## config.mk

```make
export PLATFORM = ihp-sg13g2
export DESIGN_NAME = ll_stream_rr_scheduler
export DESIGN_NICKNAME = d
export VERILOG_FILES = /design/src/rtl/ll_stream_rr_scheduler.sv
export SDC_FILE = /design/constraint.sdc
export NUM_CORES = 1
export LEC_CHECK = 0
export BUFFER_PORTS_ARGS = -buffer_cell sg13g2_buf_4
export CORE_AREA = 18 18 108 111
export DETAILED_ROUTE_END_ITERATION = 10
export DIE_AREA = 0 0 126 129
export GPL_TIMING_DRIVEN = 0
export PLACE_DENSITY_LB_ADDON = 0.25
export SLEW_MARGIN = 25
export SYNTH_ARGS = -nofsm -noshare
export SYNTH_HDL_FRONTEND = slang
export SYNTH_SLANG_ARGS = --single-unit
```

## constraint.sdc

```tcl
create_clock -name CLK -period 3.3 [get_ports CLK]
set_input_delay 0.33 -clock CLK [delete_from_list [all_inputs] [get_ports CLK]]
set_output_delay 0.33 -clock CLK [all_outputs]
set_load 0.01 [all_outputs]
```

## src/rtl/ll_stream_rr_scheduler.sv

```systemverilog
// ll_stream_rr_scheduler: round-robin share of one token port among NUM_SRC
// streams. Each grant is an atomic BURST_LEN-token burst (one image line).
//
// Ports:
//   CLK, RESET            clock, async active-high reset
//   In_DATA/In_SEND       per-source token and availability
//   In_COUNT              per-source token count (ignored)
//   In_ACK                per-source consume strobe
//   Out_DATA/Out_SEND     forwarded token and valid strobe
//   Out_COUNT             1 while Out_SEND, else 0
//   Out_TAG               granted source index, valid with Out_SEND
//   Out_RDY               downstream can accept a token this cycle
//   Out_ACK               downstream acknowledge (ignored)
//   BUSY                  high while a grant is held
module ll_stream_rr_scheduler #(
    parameter int NUM_SRC   = 4,
    parameter int DATA_W    = 16,
    parameter int BURST_LEN = 512,
    parameter int CNT_W     = 16
) (
    input  logic                      CLK,
    input  logic                      RESET,
    input  logic [NUM_SRC*DATA_W-1:0] In_DATA,
    input  logic [NUM_SRC-1:0]        In_SEND,
    input  logic [NUM_SRC*CNT_W-1:0]  In_COUNT,
    output logic [NUM_SRC-1:0]        In_ACK,
    output logic [DATA_W-1:0]         Out_DATA,
    output logic                      Out_SEND,
    output logic [CNT_W-1:0]          Out_COUNT,
    output logic [1:0]                Out_TAG,
    input  logic                      Out_RDY,
    input  logic                      Out_ACK,
    output logic                      BUSY
);

    typedef enum logic {IDLE, XFER} state_t;

    localparam logic [CNT_W-1:0] LAST_CNT = CNT_W'(BURST_LEN - 1);

    state_t           state, state_nx;
    logic [1:0]       rr_ptr, rr_ptr_nx;
    logic [1:0]       grant, grant_nx;
    logic [CNT_W-1:0] burst_cnt, burst_cnt_nx;

    logic             any_req;
    logic [1:0]       pick;
    logic             req_g;
    logic [DATA_W-1:0] data_g;
    logic             fire;

    // The flow-control side channels carry no information this block needs.
    logic             unused_ok;
    assign unused_ok = ^{In_COUNT, Out_ACK};

    // First requester at or after rr_ptr; the descending scan lets the
    // smallest rotation distance win.
    always_comb begin
        any_req = 1'b0;
        pick    = rr_ptr;
        for (int k = NUM_SRC - 1; k >= 0; k--) begin
            for (int i = 0; i < NUM_SRC; i++) begin
                if (In_SEND[i] && ((int'(rr_ptr) + k) % NUM_SRC) == i) begin
                    any_req = 1'b1;
                    pick    = 2'(i);
                end
            end
        end
    end

    always_comb begin
        req_g  = 1'b0;
        data_g = '0;
        for (int i = 0; i < NUM_SRC; i++) begin
            if (grant == 2'(i)) begin
                req_g  = In_SEND[i];
                data_g = In_DATA[i*DATA_W +: DATA_W];
            end
        end
    end

    assign fire = (state == XFER) && req_g && Out_RDY;

    always_ff @(posedge CLK or posedge RESET) begin
        if (RESET) begin
            state     <= IDLE;
            rr_ptr    <= '0;
            grant     <= '0;
            burst_cnt <= '0;
        end else begin
            state     <= state_nx;
            rr_ptr    <= rr_ptr_nx;
            grant     <= grant_nx;
            burst_cnt <= burst_cnt_nx;
        end
    end

    always_comb begin
        state_nx     = state;
        rr_ptr_nx    = rr_ptr;
        grant_nx     = grant;
        burst_cnt_nx = burst_cnt;
        unique case (state)
            IDLE: begin
                if (any_req) begin
                    grant_nx     = pick;
                    burst_cnt_nx = '0;
                    state_nx     = XFER;
                end
            end
            XFER: begin
                if (fire) begin
                    if (burst_cnt == LAST_CNT) begin
                        // Finished source drops to lowest priority.
                        rr_ptr_nx = (grant == 2'(NUM_SRC - 1)) ? 2'd0
                                                                : grant + 2'd1;
                        state_nx  = IDLE;
                    end else begin
                        burst_cnt_nx = burst_cnt + CNT_W'(1);
                    end
                end
            end
            default: state_nx = IDLE;
        endcase
    end

    always_comb begin
        for (int i = 0; i < NUM_SRC; i++) begin
            In_ACK[i] = fire && (grant == 2'(i));
        end
    end

    assign Out_SEND  = fire;
    assign Out_DATA  = fire ? data_g : '0;
    assign Out_TAG   = fire ? grant : 2'd0;
    assign Out_COUNT = fire ? CNT_W'(1) : '0;
    assign BUSY      = (state == XFER);

endmodule

```

==> results of run 1 <==
## logic make-up (layout without fill, tap and decap cells)
family          count (synthesis)  count (layout)
simple gates                   77              77
buf+inv                        44             159
other cells                     1              15
xor+xnor                        3               3
flops                          21              21
mux                            30              30
compound gates                 21              21
## metrics by stage
step           utilization, %  instance area [um^2]  hold slack, ns  setup slack [ns]
4_1_cts                 59.40                  4837          0.3213            0.7913
6_report                59.40                  4837          0.3219            0.7981
2_1_floorplan               -                  3282          0.2790             1.837
3_5_place_dp            58.31                  4748          0.3072             1.003
5_1_grt                 59.40                  4837          0.3311            0.5828
3_3_place_gp            57.24                  4661          0.3023             1.438
## state kept, by name, summed over array words and instances, names as in the netlist
| register | flops |
|---|---|
| burst_cnt | 16 |
| BUSY | 1 |
| grant | 2 |
| rr_ptr | 2 |
## final cells by class
class / count / area, um^2
Clock inverter: 3 / 16.33
Fill cell: 450 / 3306
Tie cell: 15 / 108.9
Inverter: 16 / 87.09
Timing Repair Buffer: 107 / 1466
Multi-Input combinational cell: 131 / 1836
Buffer: 28 / 221.4
Clock buffer: 5 / 72.58
Sequential cell: 21 / 1029
## power by group through the flow
stage	registers, W	clock network, W	logic, W
finish	0.000402	0.000115	0.000325
global route	0.000404	0.000129	0.000349
CTS	0.000402	0.000117	0.000327
detailed placement	0.000406	0	0.000326
global placement	0.000405	0	0.000310
floorplan	0.000400	0	0.000197
## worst reg2reg max path: stages (launching register included)
cell,delay (ns)
dfrbpq_1,0.18
buf_4,0.10
buf_1,0.26
nand4_1,0.17
buf_4,0.12
buf_1,0.14
a22oi_1,0.12
buf_2,0.10
buf_1,0.16
nand4_1,0.18
mux2_1,0.16
## routing by layer
layer / part of all wire (%) / track usage [%] / vias to the layer above
Metal3: 51 / 12.44 / 22
Metal5: 0.11 / 0 / -
Metal1: - / - / 957
Metal2: 48 / 18.22 / 754
Metal4: 1.0 / 0 / 2
## how the worst min path moves through the flow
stage                                           to  slack [ns]  cells past startpoint
final                     burst_cnt[1]$_DFFE_PP0P_        0.32                      1
after global routing      burst_cnt[1]$_DFFE_PP0P_        0.33                      1
after CTS                 burst_cnt[1]$_DFFE_PP0P_        0.32                      1
after detailed placement  burst_cnt[1]$_DFFE_PP0P_        0.31                      1
after global placement    burst_cnt[1]$_DFFE_PP0P_        0.30                      1
after floorplan           burst_cnt[1]$_DFFE_PP0P_        0.28                      1
## Yosys cell counts, drive strengths merged, types with 4 or more instances
cell	count
and3	4
inv	16
and4	4
nand3	8
dfrbpq	21
mux4	16
nand4	5
and2	18
a21oi	6
buf	28
a221oi	4
mux2	14
nor2	21
a21o	5
o21ai	5
nand2	9
## cell usage in the layout (no fill, tap or decap), types with 4 or more instances in the layout
| cell | n |
|---|---|
| nand3_1 | 8 |
| a21oi_1 | 6 |
| o21ai_1 | 5 |
| mux4_1 | 16 |
| a21o_1 | 5 |
| a221oi_1 | 4 |
| buf_1 | 36 |
| tielo | 15 |
| nand4_1 | 5 |
| inv_1 | 19 |
| nand2_1 | 9 |
| dfrbpq_1 | 21 |
| mux2_1 | 14 |
| buf_4 | 102 |
| nor2_1 | 21 |
| and2_1 | 18 |
| and3_1 | 4 |
| and4_1 | 4 |
==> impl_results.md, run 1 <==
- Switching Fraction: 23.67%
- RR Startpoint: grant[1]$_DFFE_PP0P_
- Clock Tree Buf Depth: 2
- Tmin final: 2.502 ns
- Unrepaired setup endpoints after global routing: no
- Residual DRC: 0
- TAP cells: 0
- Xor/xnor share of the synthesized area: 1.369%
- Clock Latency Late Sink: 0.18 ns
- CP Cell Sequence: buf_4 > buf_1 > nand4_1 > buf_4 > buf_1 > nand2_1 > buf_1 > buf_1 > buf_1 > buf_1 > and2_1 > buf_4
- Register area share after synthesis: 32.34%
- Hold Violations, Final: 0
- DR iter-0 viols: 98
- Layout Area Growth over Synthesis: 52.08%
- Power, Total: 0.0008418 W
- Grt total ovfl: 0
- Crit path launch: grant[1]$_DFFE_PP0P_
- Diodes inserted: 0
- PortBufs: 95
- Sw power: 0.0001993 W
- Chip Width: 126 um
- Initial core utilization: 39.06%
- Largest family of logic cells by synthesized area: multiplexers
- CP Max Fanout: 8
- Flops & latches, synth: 21
- HP Class: reg -> reg
- CTS tree: built
- Bufs and invs on worst path: 9
- Reg clk slew, reported paths: 0.04 ns
- Worst path required time: 2.97 ns
- ANT nets after route: 0
- Metal3 wire len: 4508 um
- Core Area: 8143 um^2
- Non-Filler Instances: 326
- Nets: 461
- Initial antenna violation count: 0
- Gpl congestion: 0.5171
- Worst Setup Start Kind: flop
- Vias per inst: 5.322
- WL/cell: 27.32 um
- WP depth: 12
- Pin count of the biggest net entering global routing: 9
- TritonCTS Buffers: 5
- Worst Setup EP: Out_DATA[7]
- Syn_area_per_cell: 16.15 um^2
- Simple logic cell fraction of the synthesized area: 21.91%
- Cell area after synthesis: 3181 um^2
- Clock skew: 0.002414 ns
- Cells after Synth: 197
- P_int: 0.0006423 W
- Fmax achieved: 0.3997 GHz
- CP delay by family, top: buffers and inverters
- Post-cts repair resize count: 0
- I/O Pins: 176
- Fin crit share: 75.81%
- FF-to-FF End: burst_cnt[4]$_DFFE_PP0P_
- Most used cell, CP: buf_1
- Setup-failing EPs final: 0
- Layout cell share with drive strength beyond 1: 31.90%
- Hold buffers post-CTS: 0
- Metal2 wire length: 4296 um
- Vias in the first global route: 1,804
- Drt total wl: 8906 um
- DR vias: 1,735
- Dpl hpwl: 7802 um
- First-pass GRT wire length: 13,220 um
- Top-area cell type share of the netlist area: 32.34%
- Combinational share of power: 38.6%
- Pins over their fanout limit: 0
- CP max-delay cell: buf_1
- CP Class: reg -> out
- Reg2reg setup slack: 1.51 ns
- Synth Flop Type: dfrbpq_1
- Worst VDD drop: 1.473 mV
- CTS sink count: 21
- Total of warnings raised by yosys: 1
- Slowest stage delay, CP: 0.26 ns
- Worst-margin pin slew: 0.3435 ns
- Drt first pass iters: 4
- Max-slew headroom: 86.30%
- Die Ht: 129 um
- Critical Path End Type: output pin
- Max Cap Violations: 0
- Global Route Usage Sum: 7.474%
- Cell Count Post-Placement: 318
- CP arrival: 2.17 ns
- Row cnt: 24
- Clock share of power: 13.7%
- Htree depth: 2
- Metal4 WL: 89 um
- Status: finished, final reports clean
- Largest cells by area after synthesis: dfrbpq_1, mux4_1, mux2_1
- Worst hold start: burst_cnt[1]$_DFFE_PP0P_
- Mux contribution to synthesized area: 27.15%
- R2R depth: 10
- Post-CTS Setup Bufs: 0
- Max Slew Vio Count: 0
- Complex-gate fraction of the synthesized area: 7.301%
- Netlist cell types: 27
- Area of the die: 16,250 um^2
- CTS Root Cell: buf_4
- Pwr/cell area: 174.0 nW/um^2
- Sequential fraction of design power: 47.7%
- Synth area leader: dfrbpq_1
- Final TNS setup: 0 ns
- Pleak: 241.6 nW
Note: power is estimated with default switching activity, not from simulation.
==> run 2: changes to the inputs <==
==> constraint.sdc (replaced) <==
create_clock -name CLK -period 2.44 [get_ports CLK]
set_input_delay 0.244 -clock CLK [delete_from_list [all_inputs] [get_ports CLK]]
set_output_delay 0.244 -clock CLK [all_outputs]
set_load 0.01 [all_outputs]
==> run 2 against run 1 <==
Via count up 0.12%. First-iteration DRC count down 7.1%. Wire length up 0.30%. Cell count unchanged. Critical path type unchanged. Global-route usage unchanged. Highest routed layer is now Metal4. Sequential power up 35%. Clock skew about the same. Sequential share of layout area about the same. Non-clock buffer count unchanged.
==> impl_results.md, run 2 (synthesized netlist as in run 1, its figures left out) <==
- Clock Tree Buf Depth: 2 (unchanged)
- Clock skew: 0.002240 ns (-0.0001739 ns)
- First-pass GRT wire length: 13,220 um (unchanged)
- Worst hold start: burst_cnt[1]$_DFFE_PP0P_
- Initial antenna violation count: 0 (unchanged)
- Cell Area, Placed: 4748 um^2 (unchanged)
- Htree depth: 2 (unchanged)
- TAP cells: 0 (unchanged)
- TritonCTS Buffers: 5 (unchanged)
- Biggest register: burst_cnt
- Residual DRC: 0 (unchanged)
- Reg clk slew, reported paths: 0.04 ns (about the same)
- Row cnt: 24 (unchanged)
- Worst Setup Start Kind: flop
- Layout Area Growth over Synthesis: 52.20% (about the same)
- Worst path required time: 2.20 ns (-0.77 ns)
- Most frequent cells in the layout: buf_4, buf_1, dfrbpq_1, nor2_1, inv_1
- Setup-failing EPs final: 0 (unchanged)
- CP delay by family, top: buffers and inverters
- Most used cell, CP: buf_1
- Fmax achieved: 0.4503 GHz
- Chip Width: 126 um (unchanged)
- Diodes inserted: 0 (unchanged)
- Status: finished, final reports clean
- Final TNS setup: 0 ns (unchanged)
- DR iter-0 viols: 91 (-7.1%)
- Max reg flops: 16 (unchanged)
- DR vias: 1,737 (+0.12%)
- Filler instances: 449 (-0.22%)
- ANT nets after route: 0 (unchanged)
- Reg2reg setup slack: 0.78 ns (-0.73 ns)
- Slowest stage delay, CP: 0.21 ns (-0.05 ns)
- Layout cell share with drive strength beyond 1: 32.52% (+0.61 points)
- CP Cell Sequence: buf_4 > buf_2 > nand4_1 > buf_4 > buf_1 > nand2_1 > buf_1 > buf_2 > buf_1 > buf_1 > and2_1 > buf_4
- CTS tree: built
- Post-route cell area: 4841 um^2 (about the same)
- Worst VDD drop: 1.992 mV (+35%)
- Most common cell after layout, fill and taps aside: buf_4
- Pin count of the biggest net entering global routing: 9 (unchanged)
- Core Area: 8143 um^2 (unchanged)
- CTS Root Cell: buf_4
- WL/cell: 27.40 um (+0.30%)
- Fin crit share: 91.02%
- CP Class: reg -> out
- Dpl hpwl: 7802 um (unchanged)
- Initial core utilization: 39.06% (unchanged)
- Pleak: 241.7 nW (about the same)
- Pwr/cell area: 236.1 nW/um^2 (+36%)
- Tmin final: 2.221 ns
- Max Cap Violations: 0 (unchanged)
- RR Startpoint: grant[1]$_DFFE_PP0P_
- Gpl congestion: 0.5171 (unchanged)
- Die Ht: 129 um (unchanged)
- R2R depth: 10 (unchanged)
- PortBufs: 95 (unchanged)
- Vias per inst: 5.328 (+0.12%)
- CP Max Fanout: 8 (unchanged)
- Worst-margin pin slew: 0.3520 ns (+0.008443 ns)
- CP arrival: 1.98 ns (-0.19 ns)
- Max Slew Vio Count: 0 (unchanged)
- Layout Utilization: 59.45% (about the same)
- Critical Path End Type: output pin
- Drt first pass iters: 4 (unchanged)
- Nets: 461 (unchanged)
- Area of the die: 16,250 um^2 (unchanged)
- Bufs and invs on worst path: 9 (unchanged)
- Drt total wl: 8933 um (+0.30%)
- FF-to-FF End: burst_cnt[4]$_DFFE_PP0P_
- I/O Pins: 176 (unchanged)
- Hold Violations, Final: 0 (unchanged)
- CTS sink count: 21 (unchanged)
- Unrepaired setup endpoints after global routing: no
- HP Class: reg -> reg
- Max-slew headroom: 85.96% (-0.34 points)
- Pins over their fanout limit: 0 (unchanged)
- Power, Total: 0.001143 W (+36%)
- Clock Latency Late Sink: 0.19 ns (about the same)
- Global Route Usage Sum: 7.474% (unchanged)
- CP max-delay cell: buf_1
- Vias in the first global route: 1,804 (unchanged)
- Largest registers: burst_cnt (16), grant (2), rr_ptr (2)
- Grt total ovfl: 0 (unchanged)
- Endpoint of the worst hold path: burst_cnt[1]$_DFFE_PP0P_
- Hold path cells: 1 (unchanged)
run 2: cell types whose count changed in the layout (fill, tap and decap cells not counted):
cell	delta
buf_1	-2
buf_2	+2
run 2: worst register-to-register path, stage delays in order, from the launching register on:
cell and delay (ns):
dfrbpq_1 0.18, buf_4 0.10, buf_2 0.17, nand4_1 0.14, buf_4 0.11, buf_1 0.14, a22oi_1 0.12, buf_2 0.10
buf_1 0.16, nand4_1 0.18, mux2_1 0.16
run 2: power by group:
part	switching, W	internal, W	total [W]
logic	0.000168	0.000273	0.000441
registers	0.0000256	0.000518	0.000543
clock network	0.0000789	0.0000792	0.000158
total	0.000273	0.000870	0.00114
run 2: per-stage QoR:
step / hold slack [ns] / instances / worst slack (ns)
after floorplan: 0.2790 / 211 / 1.149
after global placement: 0.3023 / 306 / 0.7503
after detailed placement: 0.3072 / 318 / 0.2294
after CTS: 0.3213 / 326 / 0.01725
after global routing: 0.3311 / 326 / 0.05344
final: 0.3219 / 326 / 0.2191
run 2: what timing repair did:
item / 4_1_cts / 5_1_grt
endpoints found under the setup margin: 0 / 8
gates resized for setup: 0 / 2
setup buffers: 0 / 0
hold buffers: 0 / 0
run 2: how the worst max path moves through the flow:
stage / cells after the start / end / start / slack, ns
after detailed placement: 12 / Out_DATA[7] / grant[1]$_DFFE_PP0P_ / 0.23
after floorplan: 7 / Out_DATA[10] / In_SEND[2] / 1.15
after global routing: 12 / Out_DATA[7] / grant[1]$_DFFE_PP0P_ / 0.05
after CTS: 12 / Out_DATA[7] / grant[1]$_DFFE_PP0P_ / 0.02
final: 12 / Out_DATA[7] / grant[1]$_DFFE_PP0P_ / 0.22
after global placement: 9 / Out_DATA[12] / In_SEND[0] / 0.75
run 2: final cells by class:
class / instances / area, um^2 / share of cell area, %
multi-input combinational: 131 / 1836 / 37.93
sequential: 21 / 1029 / 21.25
clock inverter: 3 / 16.33 / 0.3373
tie: 15 / 108.9 / 2.249
buffer: 28 / 221.4 / 4.573
clock buffer: 5 / 72.58 / 1.499
timing repair buffer: 107 / 1470 / 30.36
inverter: 16 / 87.09 / 1.799
run 2: per-layer routing:
metal / wire length, um / up-vias / GRT usage, %
Metal5: 0 / - / 0
Metal1: - / 956 / -
Metal4: 59 / 0 / 0
Metal2: 4349 / 764 / 18.22
Metal3: 4525 / 17 / 12.44
==> run 3: changes to the inputs <==
--- a/config.mk
+++ b/config.mk
@@ -6,9 +6,9 @@
 export NUM_CORES = 1
 export LEC_CHECK = 0
 export BUFFER_PORTS_ARGS = -buffer_cell sg13g2_buf_4
-export CORE_AREA = 18 18 108 111
+export CORE_AREA = 18 18 115 118
 export DETAILED_ROUTE_END_ITERATION = 10
-export DIE_AREA = 0 0 126 129
+export DIE_AREA = 0 0 133 136
 export GPL_TIMING_DRIVEN = 0
 export PLACE_DENSITY_LB_ADDON = 0.25
 export SLEW_MARGIN = 25
==> constraint.sdc (replaced) <==
create_clock -name CLK -period 2.8 [get_ports CLK]
set_input_delay 0.28 -clock CLK [delete_from_list [all_inputs] [get_ports CLK]]
set_output_delay 0.28 -clock CLK [all_outputs]
set_load 0.01 [all_outputs]
==> run 3 against run 2 <==
Combinational power down 13%. Clock power down 13%. Cell count up 0.31%. Worst setup slack better by 0.17 ns. Sequential share of layout area about the same. Non-clock buffer count up 1. Via count down 0.23%. Global-route usage down 0.69 points. Count of clock-buffer cells in the layout unchanged. Sequential cell count unchanged. Largest power group unchanged.
==> impl_results.md, run 3 (synthesized netlist as in run 1, its figures left out) <==
- WL/cell: 27.38 um (about the same)
- Max Slew Vio Count: 0 (unchanged)
- Post-cts repair resize count: 0 (unchanged)
- Worst slack at placement: 0.5501 ns (+0.3207 ns)
- Clock share of power: 13.8% (about the same)
- Initial core utilization: 33.54% (-5.5 points)
- Pwr/cell area: 205.1 nW/um^2 (-13%)
- Dpl hpwl: 7914 um (+1.4%)
- Drt total wl: 8954 um (+0.24%)
- I/O Pins: 176 (unchanged)
- CTS sink count: 21 (unchanged)
- HP Class: reg -> reg
- CP Class: reg -> out
- Status: finished, final reports clean
- TAP cells: 0 (unchanged)
- Unrepaired setup endpoints after global routing: no
- Final worst slack: 0.3905 ns (+0.1714 ns)
- Clock Tree Buf Depth: 2 (unchanged)
- Fmax achieved: 0.4150 GHz
- First-pass GRT wire length: 13,180 um (-0.33%)
- Area of the die: 18,090 um^2 (+11%)
- CTS tree: built
- Most frequent cells in the layout: buf_4, buf_1, dfrbpq_1, nor2_1, inv_1
- Sw power: 0.0002359 W (-14%)
- Worst Setup Start Kind: flop
- Vias per inst: 5.300 (-0.54%)
- Die Ht: 136 um (+5.4%)
- PortBufs: 95 (unchanged)
- Biggest register: burst_cnt
- Clock skew: 0.004106 ns (+0.001866 ns)
- Global Route Usage Sum: 6.784% (-0.69 points)
- Pin count of the biggest net entering global routing: 9 (unchanged)
- Nets: 462 (+0.22%)
- Hold Violations, Final: 0 (unchanged)
- Max-slew headroom: 86.94% (+0.97 points)
- Layout cell share with drive strength beyond 1: 31.80% (-0.71 points)
- Row cnt: 26 (+8.3%)
- Hold buffers post-CTS: 0 (unchanged)
- Core Area: 9482 um^2 (+16%)
- Setup-failing EPs final: 0 (unchanged)
- Area of the multi-input gates: 1836 um^2 (unchanged)
- Max reg flops: 16 (unchanged)
- Reg clk slew, reported paths: 0.04 ns (about the same)
- DR vias: 1,733 (-0.23%)
- Switching Fraction: 23.74% (-0.13 points)
- Gpl congestion: 0.5393 (+4.3%)
- Most common cell after layout, fill and taps aside: buf_4
- Layout Area Growth over Synthesis: 52.31% (about the same)
- Hold WS: 0.3215 ns (-0.0003300 ns)
- Register area: 1029 um^2 (unchanged)
- Critical Path End Type: output pin
- Htree depth: 2 (unchanged)
- Worst path required time: 2.52 ns (+0.32 ns)
- Worst-margin pin slew: 0.3276 ns (-0.02439 ns)
- Pins over their fanout limit: 0 (unchanged)
- Residual DRC: 0 (unchanged)
- Filler instances: 554 (+23%)
- Largest registers: burst_cnt (16), grant (2), rr_ptr (2)
- Final TNS setup: 0 ns (unchanged)
- Post-CTS Setup Bufs: 0 (unchanged)
- Power, Total: 0.0009935 W (-13%)
- Vias in the first global route: 1,830 (+1.4%)
- Sequential fraction of design power: 47.6% (about the same)
- CP Max Fanout: 8 (unchanged)
- Drt first pass iters: 4 (unchanged)
- CP arrival: 2.13 ns (+0.15 ns)
- Grt total ovfl: 0 (unchanged)
- Diodes inserted: 0 (unchanged)
- Chip Width: 133 um (+5.6%)
- Fin crit share: 86.05%
- TritonCTS Buffers: 5 (unchanged)
- ANT nets after route: 0 (unchanged)
- Tmin final: 2.409 ns
- Worst VDD drop: 2.213 mV (+11%)
- Pleak: 324.0 nW (+34%)
- DR iter-0 viols: 85 (-6.6%)
- P_int: 0.0007573 W (-13%)
- Clock Latency Late Sink: 0.19 ns (about the same)
- Combinational share of power: 38.6% (about the same)
- Initial antenna violation count: 0 (unchanged)
- CTS Root Cell: buf_4
- Max Cap Violations: 0 (unchanged)
## run 3: through the flow
step | cell area, um^2 | cells | utilization (%)
after floorplan | 3282 | 211 | -
after global placement | 4661 | 306 | 49.16
after detailed placement | 4756 | 319 | 50.15
after CTS | 4844 | 327 | 51.09
after global routing | 4844 | 327 | 51.09
final | 4844 | 327 | 51.09
## run 3: power groups by stage
stage                     Combinational (W)  Clock, W  Sequential, W
final                              0.000383  0.000137       0.000473
after global routing               0.000412  0.000154       0.000477
after CTS                          0.000385  0.000141       0.000473
after detailed placement           0.000384         0       0.000478
after global placement             0.000369         0       0.000477
after floorplan                    0.000232         0       0.000471
## run 3: layer usage
layer / track usage [%] / wire, um / up-vias
Metal5: 0 / 0 / -
Metal4: 0 / 62 / 0
Metal3: 11.68 / 4705 / 18
Metal2: 16.01 / 4186 / 758
Metal1: - / - / 957
## run 3: worst paths after layout
check	startpoint	end	slack, ns	cells after the start
min in group asynchronous	RESET	burst_cnt[7]$_DFFE_PP0P_	0.40	3
setup / recovery	grant[1]$_DFFE_PP0P_	Out_DATA[12]	0.39	12
setup reg to reg	grant[1]$_DFFE_PP0P_	burst_cnt[4]$_DFFE_PP0P_	1.05	10
hold reg to reg	burst_cnt[1]$_DFFE_PP0P_	burst_cnt[1]$_DFFE_PP0P_	0.32	1
hold / removal	burst_cnt[1]$_DFFE_PP0P_	burst_cnt[1]$_DFFE_PP0P_	0.32	1
max in group asynchronous	RESET	BUSY$_DFF_PP0_	2.10	4
## run 3: cell type report
cell class | count | share of cell area [%]
tie cells | 15 | 2.247
repair buffers | 108 | 30.41
multi-input cells | 131 | 37.90
clock inverters | 3 | 0.3371
plain buffers | 28 | 4.569
clock buffers | 5 | 1.498
inverters | 16 | 1.798
flip-flops and latches | 21 | 21.24
## run 3: critical path, cell delays in order, from the launching register on
cell      delay (ns)
dfrbpq_1        0.18
buf_4           0.10
buf_1           0.25
nand4_1         0.17
buf_4           0.12
buf_1           0.14
nand2_1         0.08
buf_1           0.12
buf_1           0.20
buf_1           0.17
buf_1           0.19
and2_1          0.14
buf_4           0.10
